File: src/rtl/prog_loader_pkg.sv
// Shared definitions for the UART boot loader: sync byte, FSM state encodings
// and the baud-divisor helper.
package loader_pkg;

  localparam logic [7:0] LDR_SYNC = 8'hA5;

  typedef enum logic [2:0] {
    S_IDLE,
    S_LEN,
    S_HI,
    S_LO,
    S_CSUM,
    S_DONE,
    S_ERR
  } ldr_state_t;

  typedef enum logic [1:0] {
    RX_IDLE,
    RX_START,
    RX_DATA,
    RX_STOP
  } rx_state_t;

  function automatic int clks_per_bit(input int clk_hz, input int baud);
    return clk_hz / baud;
  endfunction

endpackage

File: src/rtl/prog_loader_if.sv
// Instruction-RAM write port: the loader drives it, the RAM consumes it.
interface prog_loader_if #(
  parameter int ADDR_W  = 8,
  parameter int INSTR_W = 16
);

  logic               we;
  logic [ADDR_W-1:0]  addr;
  logic [INSTR_W-1:0] wdata;

  modport master (output we, addr, wdata);
  modport slave  (input  we, addr, wdata);

endinterface

File: src/rtl/prog_loader_uart_rx.sv
// 8N1 UART receiver: 2-FF synchronizer, mid-bit sampling, one-cycle byte and
// framing-error strobes.
module uart_rx_core
  import loader_pkg::*;
#(
  parameter int CLKS_PER_BIT = 868
) (
  input  logic       clk,
  input  logic       rst,
  input  logic       rx,
  output logic [7:0] data,
  output logic       valid,
  output logic       frame_err
);

  localparam int              CNT_W = $clog2(CLKS_PER_BIT + 1);
  localparam logic [CNT_W-1:0] HALF  = CNT_W'(CLKS_PER_BIT / 2 - 1);
  localparam logic [CNT_W-1:0] FULL  = CNT_W'(CLKS_PER_BIT - 1);

  logic             rx_meta, rx_sync, rx_prev;
  rx_state_t        state, state_n;
  logic [CNT_W-1:0] cnt, cnt_n;
  logic [2:0]       bit_idx, bit_idx_n;
  logic [7:0]       shift, shift_n;
  logic             valid_n, frame_err_n;

  // NOTE: sequential state uses non-blocking (<=) so every flop samples the
  // pre-edge value of its neighbours; blocking here would create races.
  always_ff @(posedge clk) begin
    if (rst) begin
      rx_meta   <= 1'b1;
      rx_sync   <= 1'b1;
      rx_prev   <= 1'b1;
      state     <= RX_IDLE;
      cnt       <= '0;
      bit_idx   <= '0;
      shift     <= '0;
      valid     <= 1'b0;
      frame_err <= 1'b0;
    end else begin
      rx_meta   <= rx;
      rx_sync   <= rx_meta;
      rx_prev   <= rx_sync;
      state     <= state_n;
      cnt       <= cnt_n;
      bit_idx   <= bit_idx_n;
      shift     <= shift_n;
      valid     <= valid_n;
      frame_err <= frame_err_n;
    end
  end

  // NOTE: every signal written below gets a default first; a path that skips
  // an assignment would otherwise infer a latch.
  always_comb begin
    state_n     = state;
    cnt_n       = cnt;
    bit_idx_n   = bit_idx;
    shift_n     = shift;
    valid_n     = 1'b0;
    frame_err_n = 1'b0;
    unique case (state)
      RX_IDLE: begin
        if (rx_prev && !rx_sync) begin
          state_n = RX_START;
          cnt_n   = '0;
        end
      end
      RX_START: begin
        if (cnt == HALF) begin
          cnt_n     = '0;
          bit_idx_n = '0;
          // line back high at mid start bit: it was a glitch
          state_n   = rx_sync ? RX_IDLE : RX_DATA;
        end else begin
          cnt_n = cnt + 1'b1;
        end
      end
      RX_DATA: begin
        if (cnt == FULL) begin
          cnt_n     = '0;
          shift_n   = {rx_sync, shift[7:1]};
          bit_idx_n = bit_idx + 1'b1;
          if (bit_idx == 3'd7) state_n = RX_STOP;
        end else begin
          cnt_n = cnt + 1'b1;
        end
      end
      RX_STOP: begin
        if (cnt == FULL) begin
          cnt_n   = '0;
          state_n = RX_IDLE;
          if (rx_sync) valid_n     = 1'b1;
          else         frame_err_n = 1'b1;
        end else begin
          cnt_n = cnt + 1'b1;
        end
      end
      default: state_n = RX_IDLE;
    endcase
  end

  assign data = shift;

endmodule

File: src/rtl/prog_loader.sv
// UART boot loader: parses A5|LEN|N x (HI,LO)|CSUM frames, writes the
// instruction RAM and holds the CPU in reset until a frame checks out.
module prog_loader
  import loader_pkg::*;
#(
  parameter int CLK_HZ    = 100_000_000,
  parameter int BAUD      = 115200,
  parameter int ADDR_W    = 8,
  parameter int INSTR_W   = 16,
  parameter bit BOOT_HOLD = 1'b1
) (
  input  logic          clk,
  input  logic          rst,
  input  logic          uart_rx,
  prog_loader_if.master imem,
  output logic          cpu_hold,
  output logic          load_done,
  output logic          load_err
);

  localparam int CLKS_PER_BIT = clks_per_bit(CLK_HZ, BAUD);

  logic [7:0] rx_data;
  logic       rx_valid, rx_ferr;

  uart_rx_core #(.CLKS_PER_BIT(CLKS_PER_BIT)) u_rx (
    .clk       (clk),
    .rst       (rst),
    .rx        (uart_rx),
    .data      (rx_data),
    .valid     (rx_valid),
    .frame_err (rx_ferr)
  );

  ldr_state_t         state, state_n;
  logic [7:0]         len_q, len_n, acc_q, acc_n, hi_q, hi_n;
  logic               we_q, we_n;
  logic [ADDR_W-1:0]  addr_q, addr_n;
  logic [INSTR_W-1:0] wdata_q, wdata_n;
  logic               hold_q, hold_n, done_q, done_n, err_q, err_n;

  always_ff @(posedge clk) begin
    if (rst) begin
      state   <= S_IDLE;
      len_q   <= '0;
      acc_q   <= '0;
      we_q    <= 1'b0;
      addr_q  <= '0;
      wdata_q <= '0;
      hold_q  <= BOOT_HOLD;
      done_q  <= 1'b0;
      err_q   <= 1'b0;
    end else begin
      state   <= state_n;
      len_q   <= len_n;
      acc_q   <= acc_n;
      we_q    <= we_n;
      addr_q  <= addr_n;
      wdata_q <= wdata_n;
      hold_q  <= hold_n;
      done_q  <= done_n;
      err_q   <= err_n;
    end
  end

  // NOTE: the hi-byte holding register is pure datapath, always written before
  // it is read, so it carries no reset.
  always_ff @(posedge clk) begin
    hi_q <= hi_n;
  end

  always_comb begin
    state_n = state;
    len_n   = len_q;
    acc_n   = acc_q;
    hi_n    = hi_q;
    we_n    = 1'b0;
    addr_n  = addr_q;
    wdata_n = wdata_q;
    hold_n  = hold_q;
    done_n  = done_q;
    err_n   = err_q;

    // post-increment after each write; wraps after instruction 256
    if (we_q) addr_n = addr_q + 1'b1;

    unique case (state)
      S_IDLE, S_DONE, S_ERR: begin
        if (rx_valid && rx_data == LDR_SYNC) begin
          state_n = S_LEN;
          hold_n  = 1'b1;
          done_n  = 1'b0;
          err_n   = 1'b0;
        end
      end
      S_LEN: begin
        if (rx_valid) begin
          len_n   = rx_data;
          acc_n   = rx_data;
          addr_n  = '0;
          state_n = S_HI;
        end
      end
      S_HI: begin
        if (rx_valid) begin
          hi_n    = rx_data;
          acc_n   = acc_q ^ rx_data;
          state_n = S_LO;
        end
      end
      S_LO: begin
        if (rx_valid) begin
          acc_n   = acc_q ^ rx_data;
          we_n    = 1'b1;
          wdata_n = INSTR_W'({hi_q, rx_data});
          // addr_q still indexes the instruction just completed
          state_n = (addr_q == ADDR_W'(len_q)) ? S_CSUM : S_HI;
        end
      end
      S_CSUM: begin
        if (rx_valid) begin
          if (rx_data == acc_q) begin
            state_n = S_DONE;
            done_n  = 1'b1;
            hold_n  = 1'b0;
          end else begin
            state_n = S_ERR;
            err_n   = 1'b1;
            hold_n  = 1'b1;
          end
        end
      end
      default: state_n = S_IDLE;
    endcase

    if (rx_ferr && (state inside {S_LEN, S_HI, S_LO, S_CSUM})) begin
      state_n = S_ERR;
      err_n   = 1'b1;
      hold_n  = 1'b1;
    end
  end

  assign imem.we    = we_q;
  assign imem.addr  = addr_q;
  assign imem.wdata = wdata_q;
  assign cpu_hold   = hold_q;
  assign load_done  = done_q;
  assign load_err   = err_q;

endmodule

File: src/flat_wrapper.sv
// flat-port wrapper written by rule: the top's interface ports become plain ports
module prog_loader_flat import loader_pkg::*;
#(
  parameter int CLK_HZ    = 100_000_000,
  parameter int BAUD      = 115200,
  parameter int ADDR_W    = 8,
  parameter int INSTR_W   = 16,
  parameter bit BOOT_HOLD = 1'b1
)
  (clk, rst, uart_rx, cpu_hold, load_done, load_err, imem_we, imem_addr, imem_wdata);
  prog_loader_if #(.ADDR_W(ADDR_W), .INSTR_W(INSTR_W)) imem_i ();
  input  logic clk;
  input  logic rst;
  input  logic uart_rx;
  output logic cpu_hold;
  output logic load_done;
  output logic load_err;
  output wire logic [$bits(imem_i.we)-1:0] imem_we;
  output wire logic [$bits(imem_i.addr)-1:0] imem_addr;
  output wire logic [$bits(imem_i.wdata)-1:0] imem_wdata;
  assign imem_we = imem_i.we;
  assign imem_addr = imem_i.addr;
  assign imem_wdata = imem_i.wdata;
  prog_loader #(.CLK_HZ(CLK_HZ), .BAUD(BAUD), .ADDR_W(ADDR_W), .INSTR_W(INSTR_W), .BOOT_HOLD(BOOT_HOLD)) u_core (.clk(clk), .rst(rst), .uart_rx(uart_rx), .imem(imem_i), .cpu_hold(cpu_hold), .load_done(load_done), .load_err(load_err));
endmodule
File: config.mk
export PLATFORM = ihp-sg13g2
export DESIGN_NAME = prog_loader_flat
export DESIGN_NICKNAME = d
export VERILOG_FILES = /design/src/rtl/prog_loader_pkg.sv /design/src/rtl/prog_loader_if.sv /design/src/rtl/prog_loader_uart_rx.sv /design/src/rtl/prog_loader.sv /design/src/flat_wrapper.sv
export SDC_FILE = /design/constraint.sdc
export NUM_CORES = 1
export LEC_CHECK = 0
export ABC_AREA = 1
export ABC_CLOCK_PERIOD_IN_PS = 1520
export BUFFER_PORTS_ARGS = -buffer_cell sg13g2_buf_2
export CAP_MARGIN = 20
export CORE_MARGIN = 24
export CORE_UTILIZATION = 42
export CTS_CLUSTER_SIZE = 8
export DETAILED_ROUTE_END_ITERATION = 16
export MAX_ROUTING_LAYER = Metal4
export PLACE_DENSITY = 0.65
export SLEW_MARGIN = 0
export SYNTH_ARGS = -nofsm -noshare
export SYNTH_HDL_FRONTEND = slang
export SYNTH_SLANG_ARGS = --single-unit
File: constraint.sdc
create_clock -name clk -period 1.52 [get_ports clk]
set_input_delay 0.304 -clock clk [delete_from_list [all_inputs] [get_ports clk]]
set_output_delay 0.304 -clock clk [all_outputs]
set_load 0.01 [all_outputs]
==> results of run 1 <==
## final timing paths
kind                                                       end                      startpoint
worst max-delay path              u_core.acc_q[4]$_SDFFE_PP0P_    u_core.state[0]$_SDFFE_PP0P_
worst min-delay path            u_core.u_rx.rx_meta$_SDFF_PP1_                         uart_rx
worst max register to register    u_core.acc_q[4]$_SDFFE_PP0P_    u_core.state[0]$_SDFFE_PP0P_
worst min register to register  u_core.u_rx.rx_sync$_SDFF_PP1_  u_core.u_rx.rx_meta$_SDFF_PP1_
## cell type report
cell class	instances	area, µm²
fillers	995	8190
flip-flops and latches	83	4070
multi-input cells	305	2800
tie cells	83	602
repair buffers	58	488
clock buffers	17	392
inverters	64	359
clock inverters	13	70.8
## critical path, stage by stage (launching register included)
cell and delay, ns:
dfrbpq_1 0.25, inv_1 0.05, nor2_1 0.08, nand2_1 0.16, buf_1 0.16, buf_1 0.15, nand2_1 0.06, nor3_1 0.05
nor3_1 0.12
## logic make-up after synthesis
group / Yosys count / share of synthesized area
buffers and inverters: 77 / 0.0645
AO/OA/AOI/OAI: 113 / 0.143
AND/OR/NAND/NOR: 173 / 0.200
other: 1 / 0.000988
XOR/XNOR: 19 / 0.0376
flip-flops: 83 / 0.554
## registers in the layout, summed over array words and instances, names as in the netlist, 8 cells and up
name               count
u_core.acc_q           8
u_core.hi_q            8
u_core.imem.addr       8
u_core.imem.wdata     16
u_core.len_q           8
u_core.u_rx.cnt       10
u_core.u_rx.data       8
## placed cells by master, fill, tap and decap left out, drive strengths merged, types with 10 or more instances in the layout
master  instances
buf            75
nand2          64
inv            77
o21ai          56
dfrbpq         83
a21oi          48
nor2           42
xnor2          10
nand3          10
tiehi          83
nor3           38
## where the power goes
| group | internal (mW) | switching, mW |
|---|---|---|
| Combinational | 0.191 | 0.358 |
| Sequential | 3.07 | 0.0479 |
| Clock | 0.819 | 0.587 |
## metrics by stage
stage,utilization,instance area [µm²]
after global routing,0.517,8780
after global placement,0.490,8310
after detailed placement,0.490,8310
final,0.517,8780
after floorplan,-,7940
after CTS,0.517,8780
## routing by layer
layer	part of all wire	routed length (µm)	vias up	GRT usage
Metal1	-	-	1825	-
Metal2	0.57	7070	1407	0.141
Metal3	0.41	5120	73	0.0782
Metal4	0.025	307	0	0
Metal5	0	0	-	-
==> metrics, run 1 <==
library cells used by synthesis=29; tightest slew margin relative to the limit=0.905; io pins=31; signal arrival time at the worst endpoint=1.41 ns; total DRC errors in the routed layout=0; Tmin final=1.22 ns; average instance area after synthesis=15.8 µm²; Hold WC Path Type=in -> reg; Clock Skew=0.00443 ns; maximum number of pins on one net before global-route repair=17; final-report setup violation count=0; worst slew pin tran=0.238 ns; global-route usage over all layers=0.0736; Post-Route WL=12500 µm; unrepaired setup endpoints after global routing=no; clock transition at the register clock pins on the worst setup and hold paths after CTS=0.04 ns; Num CTS Buffers=17; overall power consumption=5.07 mW; number of placement rows=34; final global-route overflow total=0; count of H-tree levels built during CTS=4; fraction of synthesized cell area taken by the top area cell type=0.554; Pwr Density=578 nW/µm²; Static Leakage=542 nW; maximum net fanout on the critical path=8; post-synthesis sequential element count=83; first-pass GRT wire length=20400 µm; Final Net Count=615; DR pass1 iterations=4; critical path class=reg -> reg; violations in the final reports=fanout limit; number of setup buffers added after CTS=0; synth cell count leaders=dfrbpq_1, nand2_1, inv_1, o21ai_1, a21oi_1; Layout area overhead=19.5%; buffers from clock root to sink, at most=2; pins over their fanout limit=1; Die X=180 µm; Vias=3305; average wire per cell in the routed design=20.0 µm; fraction of final layout cells sized beyond drive strength 1=0.117; count of max-cap constraint violations=0; clock tree sinks=83; count of hold-fix buffers inserted at cts=0; violation count after the first detailed-route iteration=138; Clock Latency Late Sink=0.34 ns; DIE HEIGHT=180 µm; Port Buffers=30; sort of element at the start of the critical path=flip-flop; number of antenna violations at the first check in global routing=0; cells resized by post-CTS repair=0; dominant cells by area after synthesis=dfrbpq_1, o21ai_1, nand2_1, a21oi_1, nor3_1; yosys synthesis warning count=1; final clock period utilization by the worst path=0.801; area of the mapped netlist=7340 µm²; initial cell density of the core=0.433; length in cells of the worst reg-to-reg path=8; Fin Setup TNS=0 ns; final RePlAce weighted congestion=0.574; most frequently used cell type in the post-synthesis netlist=dfrbpq_1; max-slew violations=0; achievable clock frequency=0.821 GHz; Routed Antenna Nets=0; capturing element type of the critical path=flip-flop; number of non-filler instances in the completed layout=623; post-synthesis cell type with the largest combined area=dfrbpq_1; DIE AREA=32500 µm²; via density per instance=5.30; Post-Place Setup Slack=0.301 ns; post-detail-place hpwl=9580 µm; cell count of the worst hold path=2; maximum ir drop on the vdd rail=6.53 mV; Antenna Cells=0; # placed instances=593; setup slack of the critical path after layout=0.302 ns; TritonCTS clock tree=done; standard cell core area=17000 µm²; sequential-to-total area share from yosys stat=0.554; tap cell count=0; Final Hold Vio Count=0; Syn Inst Count=466; Main synth FF type=dfrbpq_1; Hold Slack=0.126 ns; critical path data required time=1.71 ns; reg2reg setup slack=0.30 ns; run status=finished, violations left; root buffer cell=buf_4; number of global-route vias before repair=3402
(Power assumes the default switching activity.)
==> inputs of run 2 (changes only) <==
--- a/config.mk
+++ b/config.mk
@@ -6,7 +6,7 @@
 export NUM_CORES = 1
 export LEC_CHECK = 0
 export ABC_AREA = 1
-export ABC_CLOCK_PERIOD_IN_PS = 1520
+export ABC_CLOCK_PERIOD_IN_PS = 1000
 export BUFFER_PORTS_ARGS = -buffer_cell sg13g2_buf_2
 export CAP_MARGIN = 20
 export CORE_MARGIN = 24
@@ -14,7 +14,7 @@
 export CTS_CLUSTER_SIZE = 8
 export DETAILED_ROUTE_END_ITERATION = 16
 export MAX_ROUTING_LAYER = Metal4
-export PLACE_DENSITY = 0.65
+export PLACE_DENSITY = 0.67
 export SLEW_MARGIN = 0
 export SYNTH_ARGS = -nofsm -noshare
 export SYNTH_HDL_FRONTEND = slang
==> constraint.sdc (replaced) <==
create_clock -name clk -period 1 [get_ports clk]
set_input_delay 0.2 -clock clk [delete_from_list [all_inputs] [get_ports clk]]
set_output_delay 0.2 -clock clk [all_outputs]
set_load 0.01 [all_outputs]
==> run 2 against run 1 <==
Effect of this change:
- the flow finishes with violations (fanout limit, setup timing)
- critical endpoint is now u_core.u_rx.bit_idx[2]$_SDFFE_PP0P_
- sequential power grew 53%
- critical path depth stayed put
- cell area increased by 13%
- final cell count up 14%
- sequential share of layout area shrank 5.0 points
==> metrics, run 2 (synthesis gave the netlist of run 1 again) <==
run status=finished, violations left; violations in the final reports=fanout limit, setup timing; root buffer cell=buf_4; Antenna Cells=0; final RePlAce weighted congestion=0.596; first-pass GRT wire length=22500 µm; reg2reg setup slack=-0.05 ns; TritonCTS clock tree=done; final-report setup violation count=23; WP buf/inv=3; violation count after the first detailed-route iteration=157; sort of element at the start of the critical path=flip-flop; endpoint of the worst register-to-register path=u_core.u_rx.bit_idx[2]$_SDFFE_PP0P_; tightest slew margin relative to the limit=0.923; Post-Route WL=14200 µm; Post-Place Setup Slack=-0.0780 ns; critical path, cell by cell=inv_1 > nand2_1 > nor3_2 > buf_1 > nand3_1 > buf_1 > nand3_1 > a21oi_2; critical path class=reg -> reg; DIE HEIGHT=180 µm; flip-flop count of the largest register, all copies and words added=16; achievable clock frequency=0.952 GHz; pins over their fanout limit=1; kind of cell with the highest combined delay on the critical path=simple AND/OR/NAND/NOR gates; Clock Skew=0.00607 ns; Tmin final=1.05 ns; Port Buffers=30; commonest cells after routing, fill and taps aside=tiehi, buf_1, dfrbpq_1, inv_1, o21ai_1; launching element of the worst setup path=u_core.u_rx.cnt[6]$_SDFFE_PP0P_; io pins=31; setup slack of the critical path after layout=-0.0501 ns; Final Net Count=701; internal power contribution=6.45 mW; most common library cell in the layout ignoring fill and taps=tiehi; final standard cell utilization of the core=0.584; Critical path destination=u_core.u_rx.bit_idx[2]$_SDFFE_PP0P_; Pwr Density=829 nW/µm²; switching component of the power=1.76 mW; maximum net fanout on the critical path=2; number of antenna violations at the first check in global routing=0; number of placement rows=34; buffers from clock root to sink, at most=2; Routed Antenna Nets=0; standard cell core area=17000 µm²; final clock period utilization by the worst path=1.05; tap cell count=0; Die X=180 µm; maximum number of pins on one net before global-route repair=17; part of the total power dissipated in combinational logic=0.157; worst slew pin tran=0.194 ns; Layout area overhead=34.9%; final global-route overflow total=0; maximum ir drop on the vdd rail=11.0 mV; largest stage delay on the critical path=0.18 ns; max-slew violations=0; share of total power consumed by net switching=0.214; Clock Latency Late Sink=0.34 ns; Num CTS Buffers=17; worst r2r src=u_core.u_rx.cnt[6]$_SDFFE_PP0P_; unrepaired setup endpoints after global routing=yes; count of H-tree levels built during CTS=4; cell count of the worst hold path=2; clock transition at the register clock pins on the worst setup and hold paths after CTS=0.04 ns; critical path data required time=1.21 ns; Critical Path Slowest Stage Cell=dfrbpq_1; count of max-cap constraint violations=0; DR pass1 iterations=4; length in cells of the worst reg-to-reg path=8; number of global-route vias before repair=3637; power share of the sequential group=0.579; Static Leakage=491 nW; overall power consumption=8.21 mW; share of total power in the clock network=0.264; global-route usage over all layers=0.0817; initial cell density of the core=0.433; Vias=3681; signal arrival time at the worst endpoint=1.26 ns; average wire per cell in the routed design=20.0 µm; capturing element type of the critical path=flip-flop; total DRC errors in the routed layout=0; fraction of final layout cells sized beyond drive strength 1=0.251; post-detail-place hpwl=10400 µm; via density per instance=5.19; Final Hold Vio Count=0; Crit path depth=8; clock tree sinks=83; Hold WC Path Type=in -> reg; DIE AREA=32500 µm²
-- run 2: cell count changes in the layout (fill, tap and decap cells not counted), sizes merged --
| cell | previous run | this run |
|---|---|---|
| buf | 75 | 160 |
| dlygate4sd3 | 0 | 1 |
-- run 2: per-stage QoR --
step | setup TNS, ns | hold slack (ns) | std cells | area, µm²
2_1_floorplan | 0 | 0.253 | 548 | 7960
3_3_place_gp | -0.336 | 0.261 | 664 | 8960
3_5_place_dp | -0.983 | 0.265 | 664 | 8960
4_1_cts | -0.256 | 0.0154 | 700 | 9610
5_1_grt | -3.51 | 0.0243 | 709 | 9900
6_report | -0.693 | 0.0468 | 709 | 9900
-- run 2: power groups by stage --
stage	Clock, mW	Sequential, mW	Combinational (mW)
6_report	2.17	4.75	1.29
5_1_grt	2.37	4.76	1.43
2_1_floorplan	0	4.78	0.628
4_1_cts	2.22	4.73	1.08
3_5_place_dp	0	4.77	1.00
3_3_place_gp	0	4.76	0.960
-- run 2: routing by layer --
metal,wire length [µm],global-route usage,up-vias
Metal1,-,-,1996
Metal2,8330,0.158,1594
Metal3,5350,0.0839,91
Metal4,493,0.00203,0
Metal5,0,-,-
-- run 2: how the worst min path moves through the flow --
| stage | from | to |
|---|---|---|
| after floorplan | u_core.u_rx.rx_meta$_SDFF_PP1_ | u_core.u_rx.rx_sync$_SDFF_PP1_ |
| after global placement | u_core.u_rx.rx_meta$_SDFF_PP1_ | u_core.u_rx.rx_sync$_SDFF_PP1_ |
| after detailed placement | u_core.u_rx.rx_meta$_SDFF_PP1_ | u_core.u_rx.rx_sync$_SDFF_PP1_ |
| after CTS | uart_rx | u_core.u_rx.rx_meta$_SDFF_PP1_ |
| after global routing | rst | u_core.imem.we$_SDFF_PP0_ |
| final | rst | u_core.imem.we$_SDFF_PP0_ |
-- run 2: area by class of cell --
| type | instances | area (µm²) |
|---|---|---|
| Clock buffer | 17 | 392 |
| Clock inverter | 13 | 70.8 |
| Fill cell | 929 | 7060 |
| Inverter | 64 | 379 |
| Multi-Input combinational cell | 305 | 3060 |
| Sequential cell | 83 | 4090 |
| Tie cell | 83 | 602 |
| Timing Repair Buffer | 144 | 1310 |
-- run 2: repair_timing --
action,in CTS,in global routing
hold buffers,0,1
endpoints found under the setup margin,35,43
hold endpoints to repair,0,1
resized for setup,36,48
setup buffers,6,10
pin swaps,13,28
-- run 2: worst register-to-register path, delay by kind of cell (launching register included) --
family | cells | stage delay, ns
simple gates | 4 | 0.42
compound gates | 1 | 0.06
flops | 1 | 0.18
buf+inv | 3 | 0.28
==> inputs of run 3 (changes only) <==
--- a/config.mk
+++ b/config.mk
@@ -6,15 +6,16 @@
 export NUM_CORES = 1
 export LEC_CHECK = 0
 export ABC_AREA = 1
-export ABC_CLOCK_PERIOD_IN_PS = 1000
+export ABC_CLOCK_PERIOD_IN_PS = 1400
 export BUFFER_PORTS_ARGS = -buffer_cell sg13g2_buf_2
 export CAP_MARGIN = 20
+export CORE_ASPECT_RATIO = 0.75
 export CORE_MARGIN = 24
 export CORE_UTILIZATION = 42
 export CTS_CLUSTER_SIZE = 8
 export DETAILED_ROUTE_END_ITERATION = 16
 export MAX_ROUTING_LAYER = Metal4
-export PLACE_DENSITY = 0.67
+export PLACE_DENSITY = 0.65
 export SLEW_MARGIN = 0
 export SYNTH_ARGS = -nofsm -noshare
 export SYNTH_HDL_FRONTEND = slang
==> constraint.sdc (replaced) <==
create_clock -name clk -period 1.4 [get_ports clk]
set_input_delay 0.28 -clock clk [delete_from_list [all_inputs] [get_ports clk]]
set_output_delay 0.28 -clock clk [all_outputs]
set_load 0.01 [all_outputs]
==> run 3 against run 2 <==
Effect of this change:
- the run ends with fanout limit unresolved
- critical path type unchanged
- worst setup slack improved by 0.20 ns
- hold slack improved by 0.10 ns
- critical endpoint is now u_core.cpu_hold$_SDFFE_PP1P_
- combinational power fell by 52%
- core utilization fell by 3.5 points
- clock-buffer cell count did not move
- routed wire length fell by 8.5%
- total power fell by 21%
- global-route usage fell by 0.33 points
==> metrics, run 3 (synthesis gave the netlist of run 1 again) <==
run status=finished, violations left; violations in the final reports=fanout limit; standard cell core area=16700 µm²; Die X=201 µm; clock tree sinks=83; Antenna Cells=0; power share of the sequential group=0.519; maximum number of pins on one net before global-route repair=17; Static Leakage=518 nW; count of max-cap constraint violations=0; part of the total power dissipated in combinational logic=0.095; critical path data required time=1.57 ns; Num CTS Buffers=17; DIE HEIGHT=163 µm; commonest cells after routing, fill and taps aside=dfrbpq_1, tiehi, inv_1, nand2_1, o21ai_1; number of antenna violations at the first check in global routing=0; maximum net fanout on the critical path=5; max-slew violations=0; via density per instance=5.39; setup slack of the critical path after layout=0.148 ns; tap cell count=0; DR pass1 iterations=4; number of placement rows=29; final clock period utilization by the worst path=0.894; # placed instances=592; share of total power consumed by net switching=0.189; final-report setup violation count=0; maximum ir drop on the vdd rail=8.09 mV; count of H-tree levels built during CTS=4; final RePlAce weighted congestion=0.562; worst slew pin tran=0.260 ns; Pwr Density=710 nW/µm²; achievable clock frequency=0.799 GHz; Final Instance Area=9180 µm²; Layout area overhead=25.0%; Hold WC Path Type=in -> reg; Tmin final=1.25 ns; pins over their fanout limit=1; initial cell density of the core=0.439; average wire per cell in the routed design=20.8 µm; fraction of final layout cells sized beyond drive strength 1=0.124; critical path class=reg -> reg; Final Net Count=615; io pins=31; Routed Antenna Nets=0; TritonCTS clock tree=done; number of global-route vias before repair=3535; Final Hold Vio Count=0; flip-flop count of the largest register, all copies and words added=16; Vias=3355; global-route usage over all layers=0.0784; placed standard-cell area=8350 µm²; overall power consumption=6.52 mW; Clock Latency Late Sink=0.29 ns; Port Buffers=30; share of total power in the clock network=0.385; Fin Setup TNS=0 ns; sort of element at the start of the critical path=flip-flop; Post-Place Setup Slack=0.100 ns; Clock Skew=0.00373 ns; sequential cell area=4070 µm²; DIE AREA=32600 µm²; signal arrival time at the worst endpoint=1.42 ns; internal power contribution=5.29 mW; footprint of the multi-input gates=2800 µm²; first-pass GRT wire length=21300 µm; buffers from clock root to sink, at most=2; violation count after the first detailed-route iteration=233; number of non-filler instances in the completed layout=623; post-detail-place hpwl=9900 µm; capturing element type of the critical path=flip-flop; fill cell count=942; Post-Route WL=13000 µm; total DRC errors in the routed layout=0; final global-route overflow total=0; clock transition at the register clock pins on the worst setup and hold paths after CTS=0.03 ns; tightest slew margin relative to the limit=0.896; root buffer cell=buf_8; switching component of the power=1.23 mW
-- run 3: cell count changes in the layout (fill, tap and decap cells not counted), sizes merged --
cell         before  now
buf             160   75
dlygate4sd3       1    0
-- run 3: critical path: stages (launching register included) --
cell,delay (ns)
dfrbpq_1,0.26
inv_2,0.12
nor3_1,0.12
nand3_1,0.12
nand2_1,0.12
nand3_1,0.17
buf_1,0.10
nand2_1,0.03
nand3_1,0.07
-- run 3: layout make-up --
class,count,share of cell area
Clock buffer,17,0.0816
Timing Repair Buffer,58,0.0583
Multi-Input combinational cell,305,0.305
Clock inverter,13,0.00770
Inverter,64,0.0395
Sequential cell,83,0.443
Tie cell,83,0.0656
-- run 3: layer usage --
layer,up-vias,GRT usage,wire (µm)
Metal1,1822,-,-
Metal2,1485,0.132,6640
Metal3,48,0.0974,6070
Metal4,0,0,259
Metal5,-,-,0
-- run 3: worst paths after layout --
kind                                          from                             end  slack [ns]  cells after the start
setup / recovery  u_core.u_rx.data[7]$_SDFFE_PP0P_    u_core.cpu_hold$_SDFFE_PP1P_        0.15                      8
hold / removal                             uart_rx  u_core.u_rx.rx_meta$_SDFF_PP1_        0.15                      2
setup reg to reg  u_core.u_rx.data[7]$_SDFFE_PP0P_    u_core.cpu_hold$_SDFFE_PP1P_        0.15                      8
hold reg to reg     u_core.u_rx.rx_meta$_SDFF_PP1_  u_core.u_rx.rx_sync$_SDFF_PP1_        0.27                      1
-- run 3: stage by stage --
| step | hold WS (ns) | utilization |
|---|---|---|
| after floorplan | 0.253 | - |
| after global placement | 0.255 | 0.499 |
| after CTS | 0.128 | 0.548 |
| final | 0.147 | 0.549 |
| after detailed placement | 0.260 | 0.499 |
| after global routing | 0.124 | 0.549 |
-- run 3: power groups by stage --
stage,sequential [mW],combinational (mW),clock (mW)
finish,3.39,0.623,2.51
global route,3.39,0.728,2.67
CTS,3.39,0.612,2.56
detailed placement,3.41,0.606,0
global placement,3.41,0.594,0
floorplan,3.41,0.449,0
-- run 3: what timing repair did --
action	in CTS	in global routing
endpoints found under the hold margin	0	0
setup buffers	0	1
resized for setup	0	2
hold buffers	0	0
endpoints found under the setup margin	0	4
